## src/rtl/hdmi_pkg.sv

```systemverilog
// hdmi_pkg: shared constants and types for the HDMI period scheduler.
// Guard-band symbols, preamble control codes, period lengths, FSM states.
package hdmi_pkg;

    localparam int PRE_LEN = 8;
    localparam int GB_LEN  = 2;

    localparam logic [1:0] PRE_VID_CH1 = 2'b01;
    localparam logic [1:0] PRE_VID_CH2 = 2'b00;

    localparam logic [9:0] GB_VID_CH0 = 10'b1011001100;
    localparam logic [9:0] GB_VID_CH1 = 10'b0100110011;
    localparam logic [9:0] GB_VID_CH2 = 10'b1011001100;

    typedef enum logic [1:0] {
        ST_CTRL,
        ST_PRE,
        ST_GUARD,
        ST_VIDEO
    } state_t;

    // One raw timing sample as carried through the lookahead line.
    typedef struct packed {
        logic        de;
        logic        vsync;
        logic        hsync;
        logic [23:0] rgb;
    } tim_t;

endpackage

```

## src/rtl/hdmi_delay_line.sv

```systemverilog
// hdmi_delay_line: fixed-depth shift register, cleared to 0 on reset.
// Ports: clk, resetn (async, active-low), din[WIDTH], dout[WIDTH] (DEPTH cycles later).
module hdmi_delay_line #(
    parameter int WIDTH = 1,
    parameter int DEPTH = 1
) (
    input  logic             clk,
    input  logic             resetn,
    input  logic [WIDTH-1:0] din,
    output logic [WIDTH-1:0] dout
);

    logic [WIDTH-1:0] sr [DEPTH];

    always_ff @(posedge clk or negedge resetn) begin
        if (!resetn) begin
            for (int i = 0; i < DEPTH; i++) sr[i] <= '0;
        end else begin
            sr[0] <= din;
            for (int i = 1; i < DEPTH; i++) sr[i] <= sr[i-1];
        end
    end

    assign dout = sr[DEPTH-1];

endmodule

```

## src/rtl/hdmi_period_sched.sv

```systemverilog
// hdmi_period_sched: schedules control / preamble / guard / video periods for
// three TMDS encoders. In: clk, resetn, de_in, hsync_in, vsync_in, rgb_in[24].
// Out: enc_de, enc_ctrl[6], enc_din[24], guard_en, guard_sym[30], err_short.
module hdmi_period_sched
    import hdmi_pkg::*;
#(
    parameter bit HDMI_MODE = 1'b1,
    parameter int LAT       = 11,
    parameter int MIN_BLANK = 14,
    parameter int ENC_LAT   = 3
) (
    input  logic        clk,
    input  logic        resetn,
    input  logic        de_in,
    input  logic        hsync_in,
    input  logic        vsync_in,
    input  logic [23:0] rgb_in,
    output logic        enc_de,
    output logic [5:0]  enc_ctrl,
    output logic [23:0] enc_din,
    output logic        guard_en,
    output logic [29:0] guard_sym,
    output logic        err_short
);

    localparam int BW = $clog2(MIN_BLANK + 1);
    localparam logic [BW-1:0] BLANK_SAT = BW'(MIN_BLANK);

    tim_t tin;
    tim_t tap;

    state_t state;
    state_t state_n;
    logic [3:0] slot;
    logic [3:0] slot_n;
    logic [BW-1:0] blank_cnt;
    logic de_prev;

    logic rise;
    logic go_pre;
    logic fall_back;

    logic        de_n;
    logic [5:0]  ctrl_n;
    logic [23:0] din_n;
    logic        gen_n;
    logic [29:0] gsym_n;
    logic [30:0] guard_q;
    logic [30:0] guard_d;

    assign tin = '{de: de_in, vsync: vsync_in, hsync: hsync_in, rgb: rgb_in};

    // Lookahead: the output register adds the last cycle of LAT.
    hdmi_delay_line #(
        .WIDTH ($bits(tim_t)),
        .DEPTH (LAT - 1)
    ) u_look (
        .clk    (clk),
        .resetn (resetn),
        .din    (tin),
        .dout   (tap)
    );

    // The rise is seen 10 cycles before its pixel leaves, which is exactly
    // the room needed for preamble plus guard band.
    assign rise = de_in & ~de_prev;
    assign go_pre = rise & HDMI_MODE & (blank_cnt >= BLANK_SAT)
                  & (state == ST_CTRL) & ~tap.de;
    assign fall_back = rise & HDMI_MODE & ~go_pre;

    always_ff @(posedge clk or negedge resetn) begin
        if (!resetn) begin
            de_prev   <= 1'b0;
            blank_cnt <= '0;
            err_short <= 1'b0;
        end else begin
            de_prev <= de_in;
            if (de_in) begin
                blank_cnt <= '0;
            end else if (blank_cnt != BLANK_SAT) begin
                blank_cnt <= blank_cnt + BW'(1);
            end
            if (fall_back) err_short <= 1'b1;
        end
    end

    always_comb begin
        state_n = state;
        slot_n  = slot;
        unique case (state)
            ST_CTRL: begin
                if (tap.de) begin
                    state_n = ST_VIDEO;
                end else if (go_pre) begin
                    state_n = ST_PRE;
                    slot_n  = '0;
                end
            end
            ST_PRE: begin
                if (slot == 4'(PRE_LEN - 1)) begin
                    state_n = ST_GUARD;
                    slot_n  = '0;
                end else begin
                    slot_n = slot + 4'd1;
                end
            end
            ST_GUARD: begin
                if (slot == 4'(GB_LEN - 1)) begin
                    state_n = tap.de ? ST_VIDEO : ST_CTRL;
                    slot_n  = '0;
                end else begin
                    slot_n = slot + 4'd1;
                end
            end
            ST_VIDEO: begin
                if (!tap.de) state_n = ST_CTRL;
            end
            default: begin
                state_n = ST_CTRL;
                slot_n  = '0;
            end
        endcase
    end

    // Output drive is decoded from the state being entered, so that the
    // registered outputs and the state register describe the same slot.
    always_comb begin
        de_n   = 1'b0;
        ctrl_n = '0;
        din_n  = '0;
        gen_n  = 1'b0;
        gsym_n = '0;
        unique case (state_n)
            ST_CTRL: begin
                ctrl_n = {4'b0000, tap.vsync, tap.hsync};
            end
            ST_PRE: begin
                ctrl_n = {PRE_VID_CH2, PRE_VID_CH1, tap.vsync, tap.hsync};
            end
            ST_GUARD: begin
                ctrl_n = {PRE_VID_CH2, PRE_VID_CH1, tap.vsync, tap.hsync};
                gen_n  = 1'b1;
                gsym_n = {GB_VID_CH2, GB_VID_CH1, GB_VID_CH0};
            end
            ST_VIDEO: begin
                de_n  = 1'b1;
                din_n = tap.rgb;
            end
            default: begin
                ctrl_n = '0;
            end
        endcase
    end

    always_ff @(posedge clk or negedge resetn) begin
        if (!resetn) begin
            state    <= ST_CTRL;
            slot     <= '0;
            enc_de   <= 1'b0;
            enc_ctrl <= '0;
            enc_din  <= '0;
            guard_q  <= '0;
        end else begin
            state    <= state_n;
            slot     <= slot_n;
            enc_de   <= de_n;
            enc_ctrl <= ctrl_n;
            enc_din  <= din_n;
            guard_q  <= {gen_n, gsym_n};
        end
    end

    // guard_q is slot-aligned with enc_*; delay it to meet encoder dout.
    hdmi_delay_line #(
        .WIDTH (31),
        .DEPTH (ENC_LAT)
    ) u_galign (
        .clk    (clk),
        .resetn (resetn),
        .din    (guard_q),
        .dout   (guard_d)
    );

    assign guard_en  = guard_d[30];
    assign guard_sym = guard_d[29:0];

endmodule

```

## config.mk

```make
export PLATFORM = ihp-sg13g2
export DESIGN_NAME = hdmi_period_sched
export DESIGN_NICKNAME = d
export VERILOG_FILES = /design/src/rtl/hdmi_pkg.sv /design/src/rtl/hdmi_delay_line.sv /design/src/rtl/hdmi_period_sched.sv
export SDC_FILE = /design/constraint.sdc
export NUM_CORES = 1
export LEC_CHECK = 0
export ABC_AREA = 1
export BUFFER_PORTS_ARGS = -buffer_cell sg13g2_buf_4
export CORE_MARGIN = 22
export CORE_UTILIZATION = 34
export CTS_CLUSTER_SIZE = 6
export DETAILED_ROUTE_END_ITERATION = 7
export GPL_ROUTABILITY_DRIVEN = 0
export SYNTH_ARGS = -nofsm -noshare
export SYNTH_HDL_FRONTEND = slang
export SYNTH_SLANG_ARGS = --single-unit
```

## constraint.sdc

```tcl
create_clock -name clk -period 2 [get_ports clk]
set_input_delay 0 -clock clk [delete_from_list [all_inputs] [get_ports clk]]
set_output_delay 0 -clock clk [all_outputs]
set_load 0.02 [all_outputs]
```

# After elaboration in Yosys (flattened, before gate mapping)
# Index checks and enable logic that the tools add are counted.
[classes]
n_addsub = 2
order_cmp = 1
eq_ne = 11
mux = 19
bitwise_logic = 8
reduce_logical = 6
[ops]
columns = ["op", "n"]
rows = [
  ["30-bit two-way mux", 1],
  ["24-bit two-way mux", 1],
  ["4-bit two-way mux", 6],
  ["2-bit two-way mux", 6],
  ["4-bit case mux with 3 select lines", 1],
  ["4-bit by 1-bit adder with 4-bit output, second input constant", 2],
  ["2-bit equality test, second input constant", 4],
  ["2-bit case mux with 4 select lines", 1],
  ["3-bit case mux with 2 select lines", 1],
  ["1-bit AND", 5],
  ["2-bit by 1-bit equality test with 1-bit output, second input constant", 2],
  ["4-bit by 1-bit equality test with 1-bit output, second input constant", 1],
  ["4-bit by 3-bit equality test with 1-bit output, second input constant", 1],
  ["4-bit greater-or-equal comparator, second input constant", 1],
  ["2-bit logical NOT", 2],
  ["2-bit inequality test, second input constant", 2],
  ["4-bit inequality test, second input constant", 1],
  ["1-bit NOT", 3],
  ["3-bit AND reduction", 1],
  ["3-bit nonzero test", 1],
  ["1-bit two-way mux", 2],
  ["2-bit nonzero test", 1],
  ["2-bit OR reduction", 1],
]
[word_totals]
ff_bits = 437
in_bits = 29
output_inout_bits = 63
word_cells = 69

# Logic depth before layout (Yosys ltp)
# Gate-level depths: netlist of the first run.
[logic_depth]
depth_word = 11
depth_mapped = 10

# By module
# A second synthesis of the first run with hierarchy kept.
[unflattened]
hier_cells = 554
hier_area_um2 = 21018.0
[modules_own_cells]
columns = ["mod", "instances", "cells_each", "area_each_um2"]
rows = [
  ["hdmi_delay_line at u_look", 1, 297, 13422.9],
  ["hdmi_delay_line at u_galign", 1, 124, 4780.9],
  ["hdmi_period_sched", 1, 133, 2814.1],
]

# Worst setup path before layout of the first run
# No wires, ideal clock.
[synth_timing]
path_type = "register to register"
start = "reg slot[0]"
end = "reg enc_din[14]"
setup_time_ns = 0.118
t_arrival_ns = 0.823
required_ns = 1.882
path_slack_ns = 1.059
stages_incl_launch_ff = 10
n_path_buf = 1
path_cell_list = "dfrbpq_1 > nand2_2 > nor2_2 > nand2_2 > nand2b_2 > nand2_2 > nand2b_2 > nand2_2 > buf_8 > nor2b_2"
[synth_via]
elab_chain_cells = 5
elab_cells_between_ends = 7
classes_between = "3 x eq/ne; 4 x mux"
[synth_lines]
columns = ["element", "line", "rtl"]
rows = [
  ["start: declaration", "hdmi_period_sched.sv:34", "logic [3:0] slot;"],
  ["start signal: assignment", "hdmi_period_sched.sv:165", "slot <= slot_n;"],
  ["4-bit by 1-bit equality test with 1-bit output or 4-bit by 3-bit equality test with 1-bit output (tied branches)", "hdmi_period_sched.sv:108, hdmi_period_sched.sv:100", ""],
  ["2-bit two-way mux, on equally long branches", "hdmi_period_sched.sv:108, hdmi_period_sched.sv:100", ""],
  ["2-bit case mux with 4 select lines *", "hdmi_period_sched.sv:90", "unique case (state)"],
  ["named net state_n[1]", "hdmi_period_sched.sv:33", "state_t state_n;"],
  ["2-bit equality test *", "hdmi_period_sched.sv:133", "unique case (state_n)"],
  ["24-bit two-way mux *", "hdmi_period_sched.sv:133", ""],
  ["named net din_n[14]", "hdmi_period_sched.sv:45", "logic [23:0] din_n;"],
  ["end signal: assignment", "hdmi_period_sched.sv:168", "enc_din <= din_n;"],
  ["end: declaration", "hdmi_period_sched.sv:20", "output logic [23:0] enc_din,"],
]
# Mark *: on every way through the listed nets, which the timed path passes. The rest lies on a longest branch.
# A chain may end at the register's enable or synchronous reset.

# Worst setup path after layout of the first run
[layout_timing]
start = "reg slot[0]"
end = "reg enc_din[10]"
# Same word-level chain as after synthesis.

==> results.sh, run 1 <==
export IMPL_fanout_violations=0
export IMPL_cell_pwr_density_mw_per_mm2=783
export IMPL_final_nets=695
export IMPL_core_mm2=0.0484
export IMPL_antenna_diode_count=0
export IMPL_status="finished clean"
export IMPL_tritoncts_num_buffers=62
export IMPL_finalHoldViolations=0
export IMPL_placement_rows=58
export IMPL_routedWlPerCell_um=25.0
export IMPL_antenna_left=0
export IMPL_final_max_slew_viols=0
export IMPL_worst_skew_pair_late_latency_ns=0.32
export IMPL_die_area_mm2=0.0703
export IMPL_postRouteWirelength_mm=16.7
export IMPL_floorplan_die_width_um=265
export IMPL_postCtsSetupBuffers=0
export IMPL_first_pass_iters=4
export IMPL_detailedPlacementHpwl_mm=11.7
export IMPL_grt_max_degree=9
export IMPL_syn_area_per_cell_um2=36.1
export IMPL_grt_usage_pct=3.27
export IMPL_drtIter0Drc=88
export IMPL_route_vias_total=3622
export IMPL_synth_seq_area_share_pct=92.2
export IMPL_area_sequential_mm2=0.0153
export IMPL_drt_vias_per_instance=5.41
export IMPL_yosys_warnings=1
export IMPL_clkTransAtPathRegs_ns=0.02
export IMPL_synthesis_area_mm2=0.0166
export IMPL_final_core_util_pct=43.8
export IMPL_worstPathArrival_ns=1.60
export IMPL_synth_largest_area_cell="dfrbpq_1"
export IMPL_synth_compound_area_share_pct=0.731
export IMPL_clock_skew_ns=0.00811
export IMPL_post_route_worst_setup_slack_ns=0.591
export IMPL_clockRootBuffer="buf_8"
export IMPL_grt_setup_unrepaired="no"
export IMPL_synth_comb_area_leader="simple AND/OR/NAND/NOR gates"
export IMPL_setup_viol=0
export IMPL_port_buffers=73
export IMPL_vdd_ir_drop_max_mv=7.54
export IMPL_cp_max_fo=7
export IMPL_synth_cell_type_count=23
export IMPL_postSynthRegisterBits=313
export IMPL_filler_cell_count=2575
export IMPL_cts_num_sinks=313
export IMPL_timing_final_crit_period_ns=1.41
export IMPL_global_route_wire_length_before_repair_mm=27.0
export IMPL_synth_simple_area_share_pct=4.63
export IMPL_worst_hold_path_type="input port to flip-flop"
export IMPL_grt_overflow=0
export IMPL_hold_worst_slack_ns=0.155
export IMPL_flow_area_growth_from_synthesis_pct=27.4
export IMPL_postSynthCellCount=460
export IMPL_synthXorXnorAreaFrac_pct=0.0873
export IMPL_drc_errors=0
export IMPL_slew_at_the_pin_closest_to_its_max_slew_limit_ns=0.259
export IMPL_maxSlewHeadroom_pct=89.7
export IMPL_multi_input_area_um2=905
export IMPL_post_route_period_util_pct=70.5
export IMPL_maxCapViolations=0
export IMPL_grt_pass1_vias=4033
export IMPL_crit_path_launch_type="flip-flop"
export IMPL_cts_htree_levels=3
export IMPL_wl_metal3_mm=7.40
export IMPL_yosys_area_top_type_share_pct=92.2
export IMPL_dr_wl_metal4_um=468
export IMPL_num_tap_cells=0
export IMPL_initial_utilization_pct=34.3
export IMPL_worst_setup_path_category="flip-flop to flip-flop"
export IMPL_end_kind="flip-flop"
export IMPL_detail_route_wirelength_metal2_mm=8.85
export IMPL_synthMuxAreaShare_pct=0
export IMPL_cts_tree="done"
export IMPL_final_setup_tns_ns=0
export IMPL_clock_fmax_mhz=710
export IMPL_cts_path_max_buffers=3
export IMPL_dp_slack_ns=0.611
export IMPL_num_io_pins=92
export IMPL_die_height_um=265
export IMPL_post_route_cells_drive_above_1_share_pct=26.0
export IMPL_p_leak_nw=1910
export IMPL_critical_path_required_ns=2.19
export IMPL_synth_top_cells_by_area="dfrbpq_1 92%, nor2b_2 1.5%, buf_1 1.4%, nand2_1 1.0%, nor2_1 0.57%"
export IMPL_antenna_violations_before_repair=0
-- final timing paths --
kind | startpoint | to | slack, ns | depth (start not counted)
max | slot[0] | enc_din[10] | 0.59 | 9
min | rgb_in[17] | u_look.sr[260] | 0.16 | 2
max reg2reg | slot[0] | enc_din[10] | 0.59 | 9
min reg2reg | u_look.sr[52] | u_look.dout[25] | 0.18 | 0
max in group asynchronous | resetn | slot[3] | 0.93 | 6
min in group asynchronous | resetn | u_look.sr[221] | 0.28 | 2
-- Yosys cell counts --
cell,number
nand3_1,3
nor2b_1,6
nor3_1,2
dfrbpq_1,313
nand2b_1,1
a21oi_1,7
nand2_2,6
nand2_1,24
xnor2_1,1
tielo,1
o21ai_1,5
nor2_2,1
inv_1,14
buf_8,2
inv_2,2
buf_1,33
a21o_1,1
nand2b_2,2
nor2b_2,20
and2_1,1
nand4_1,1
nor2_1,13
nand3b_1,1
-- repair_timing --
item / 4_1_cts / 5_1_grt
hold buffers: 28 / 0
hold endpoints to repair: 32 / 0
resized for setup: 0 / 0
-- state kept, by name, summed over array words and instances (netlist names) --
signal and count:
enc_de 1, de_prev 1, slot 4, blank_cnt 4, state 2, guard_q 1, u_look.dout 27, err_short 1
u_galign.sr 2, u_look.sr 242, enc_ctrl 3, enc_din 24, u_galign.dout 1
-- layout by cell type (no fill, tap or decap), types with 7 or more instances in the layout --
cell             n
a21oi_1          7
inv_1           15
buf_8            9
dfrbpq_1       313
buf_16          56
buf_4           73
nor2b_2         20
buf_1           55
dlygate4sd3_1   28
tielo           18
nand2_1         24
nor2_1          13
-- power by group --
| group | internal, W | switching (W) | total (W) |
|---|---|---|---|
| sequential | 0.00898 | 0.000119 | 0.00910 |
| clock | 0.00437 | 0.00180 | 0.00617 |
| combinational | 0.000569 | 0.000758 | 0.00133 |
-- cells by family after synthesis --
family,count (synthesis)
xor gates and xnor gates,1
AOI/OAI and AO/OA,13
buffers and inverters,51
and+or+nand+nor,81
DFF,313
other,1
-- stage by stage --
step / instances / power (W) / area (um2)
after CTS: 669 / 0.0167 / 21200
after detailed placement: 574 / 0.0105 / 18000
final: 669 / 0.0166 / 21200
after global routing: 669 / 0.0171 / 21200
after global placement: 574 / 0.0104 / 18000
after floorplan: 477 / 0.00981 / 16700
-- routing by layer --
metal / up-vias / part of all wire, % / global-route usage (%)
Metal2: 1456 / 53 / 7.91
Metal1: 2096 / - / -
Metal3: 70 / 44 / 5.29
Metal5: - / 0 / 0
Metal4: 0 / 2.8 / 0.150
-- cell type report --
| class | instances | share of cell area [%] |
|---|---|---|
| Inverter | 16 | 0.428 |
| Clock inverter | 2 | 0.0771 |
| Clock buffer | 65 | 13.0 |
| Tie cell | 18 | 0.617 |
| Sequential cell | 313 | 72.4 |
| Multi-Input combinational cell | 95 | 4.27 |
| Timing Repair Buffer | 160 | 9.22 |
-- critical path, stage by stage (launching register included) --
cell and delay (ns):
dfrbpq_1 0.23, inv_2 0.06, nor2_1 0.12, nand2_1 0.12, and2_1 0.12, nand2b_2 0.15, nand2_2 0.11, buf_1 0.16
buf_1 0.19, nor2b_2 0.05
Power figures use the tool's default switching activity.
==> inputs of run 2 (changes only) <==
==> constraint.sdc (replaced) <==
create_clock -name clk -period 1.2 [get_ports clk]
set_input_delay 0 -clock clk [delete_from_list [all_inputs] [get_ports clk]]
set_output_delay 0 -clock clk [all_outputs]
set_load 0.02 [all_outputs]
==> results.sh, run 2 (synthesis gave the netlist of run 1 again) <==
export IMPL_filler_cell_count=2552
export IMPL_detail_route_wirelength_metal2_mm=9.35
export IMPL_detailedPlacementHpwl_mm=11.9
export IMPL_critical_path_required_ns=1.40
export IMPL_initial_utilization_pct=34.3
export IMPL_worstHoldStart="rgb_in[13]"
export IMPL_hold_worst_slack_ns=0.153
export IMPL_antenna_left=0
export IMPL_num_tap_cells=0
export IMPL_routedWlPerCell_um=25.1
export IMPL_end_kind="flip-flop"
export IMPL_placement_rows=58
export IMPL_setup_viol=0
export IMPL_share_comb_of_total_power_pct=8.6
export IMPL_net_switching_power_w=0.00453
export IMPL_maxSlewHeadroom_pct=91.7
export IMPL_post_route_cells_drive_above_1_share_pct=28.5
export IMPL_fanout_violations=0
export IMPL_crit_path_cell_trace="nand2_2 > nor2_2 > a21oi_2 > nor2b_2 > nand2_2 > nand2_2 > buf_4 > buf_4 > nor2b_2"
export IMPL_critical_path_max_stage_delay_ns=0.21
export IMPL_core_mm2=0.0484
export IMPL_die_height_um=265
export IMPL_slew_at_the_pin_closest_to_its_max_slew_limit_ns=0.208
export IMPL_floorplan_die_width_um=265
export IMPL_die_area_mm2=0.0703
export IMPL_cellInternalPower_w=0.0233
export IMPL_post_layout_total_power_w=0.0279
export IMPL_clock_skew_ns=0.0108
export IMPL_grt_overflow=0
export IMPL_timing_final_crit_period_ns=1.14
export IMPL_place_area_mm2=0.0181
export IMPL_status="finished clean"
export IMPL_pwr_share_clk_pct=36.9
export IMPL_layout_cells_most_common="dfrbpq_1"
export IMPL_clock_fmax_mhz=878
export IMPL_clkTransAtPathRegs_ns=0.02
export IMPL_layout_cell_area_non_filler_mm2=0.0214
export IMPL_post_route_worst_setup_slack_ns=0.0613
export IMPL_timing_rr_start="slot[1]"
export IMPL_postRouteWirelength_mm=17.2
export IMPL_critical_path_top_delay_family="simple AND/OR/NAND/NOR gates"
export IMPL_critical_path_slowest_cell="dfrbpq_2"
export IMPL_cts_tree="done"
export IMPL_top_signal_layer_used="Metal4"
export IMPL_drt_vias_per_instance=5.35
export IMPL_drc_errors=0
export IMPL_dr_wl_metal4_um=473
export IMPL_max_flop_register="u_look.sr"
export IMPL_vdd_ir_drop_max_mv=30.6
export IMPL_crit_top_cell="nand2_2"
export IMPL_port_buffers=73
export IMPL_grt_max_degree=9
export IMPL_antenna_diode_count=0
export IMPL_route_vias_total=3661
export IMPL_clockRootBuffer="buf_8"
export IMPL_cts_htree_levels=3
export IMPL_first_pass_iters=4
export IMPL_netSwitchingFraction_pct=16.2
export IMPL_p_leak_nw=1900
export IMPL_final_max_slew_viols=0
export IMPL_drtIter0Drc=104
export IMPL_largest_register_ffs=242
export IMPL_worst_skew_pair_late_latency_ns=0.32
export IMPL_wl_metal3_mm=7.37
export IMPL_final_nets=710
export IMPL_flow_area_growth_from_synthesis_pct=28.9
export IMPL_crit_path_launch_type="flip-flop"
export IMPL_cts_path_max_buffers=3
export IMPL_post_route_period_util_pct=94.9
export IMPL_worst_hold_path_type="input port to flip-flop"
export IMPL_ff2ff_setup_slack_ns=0.06
export IMPL_path_buf_inv=2
export IMPL_global_route_wire_length_before_repair_mm=27.4
export IMPL_maxCapViolations=0
export IMPL_cp_max_fo=5
export IMPL_worstPathArrival_ns=1.34
export IMPL_grt_usage_pct=3.32
export IMPL_cell_pwr_density_mw_per_mm2=1300
export IMPL_dp_slack_ns=-0.0898
export IMPL_layout_common_cells="309 x dfrbpq_1, 78 x buf_4, 58 x buf_1, 56 x buf_16, 28 x dlygate4sd3_1"
export IMPL_tritoncts_num_buffers=62
export IMPL_worst_setup_path_category="flip-flop to flip-flop"
export IMPL_num_io_pins=92
export IMPL_grt_pass1_vias=4127
export IMPL_finalHoldViolations=0
export IMPL_critPathLaunch="slot[1]"
export IMPL_cts_num_sinks=313
export IMPL_share_seq_of_total_power_pct=54.5
export IMPL_antenna_violations_before_repair=0
[run 2: cell types whose count changed in the layout (fill, tap and decap cells not counted), sizes merged]
| cell | delta |
|---|---|
| buf | +15 |
[run 2: final cells by class]
| type | count | area (um2) | area share [%] |
|---|---|---|---|
| repair buffers | 175 | 2170 | 10.1 |
| tie cells | 18 | 131 | 0.610 |
| flip-flops and latches | 313 | 15300 | 71.6 |
| multi-input cells | 95 | 918 | 4.29 |
| clock inverters | 2 | 16.3 | 0.0762 |
| clock buffers | 65 | 2750 | 12.8 |
| inverters | 16 | 94.3 | 0.440 |
[run 2: timing repair]
| action | in CTS | in global routing |
|---|---|---|
| resized for setup | 3 | 8 |
| endpoints found under the hold margin | 34 | 0 |
| setup buffers | 6 | 3 |
| setup endpoints to repair | 21 | 25 |
| hold buffers | 28 | 0 |
| pin swaps | 1 | 3 |
[run 2: routing by layer]
layer / GRT usage [%] / vias up
Metal5: 0 / -
Metal2: 8.25 / 1470
Metal3: 5.22 / 72
Metal4: 0.162 / 0
Metal1: - / 2119
[run 2: worst reg2reg max path, delay by kind of cell (launching register included)]
family,cells,stage delay (ns)
AOI/OAI and AO/OA,1,0.10
buffers and inverters,2,0.22
DFF,1,0.21
and+or+nand+nor,6,0.47
[run 2: final timing paths]
check	to	cells after the start
hold reg to reg	u_look.dout[24]	0
hold / removal	u_look.sr[256]	2
setup reg to reg	enc_din[11]	9
setup / recovery	enc_din[11]	9
min in group asynchronous	u_look.sr[95]	3
max in group asynchronous	u_look.sr[148]	5
[run 2: through the flow]
step | cells | TNS (ns) | util [%]
after floorplan | 477 | 0 | -
after global placement | 580 | 0 | 37.4
after detailed placement | 580 | -1.44 | 37.4
after CTS | 681 | 0 | 44.2
after global routing | 684 | -0.0457 | 44.3
final | 684 | 0 | 44.3
[run 2: power groups by stage]
stage	Sequential (W)	Clock, W	Combinational [W]
after floorplan	0.0154	0	0.000953
after global placement	0.0152	0	0.00211
after detailed placement	0.0153	0	0.00223
after CTS	0.0152	0.0105	0.00239
after global routing	0.0152	0.0108	0.00259
final	0.0152	0.0103	0.00241
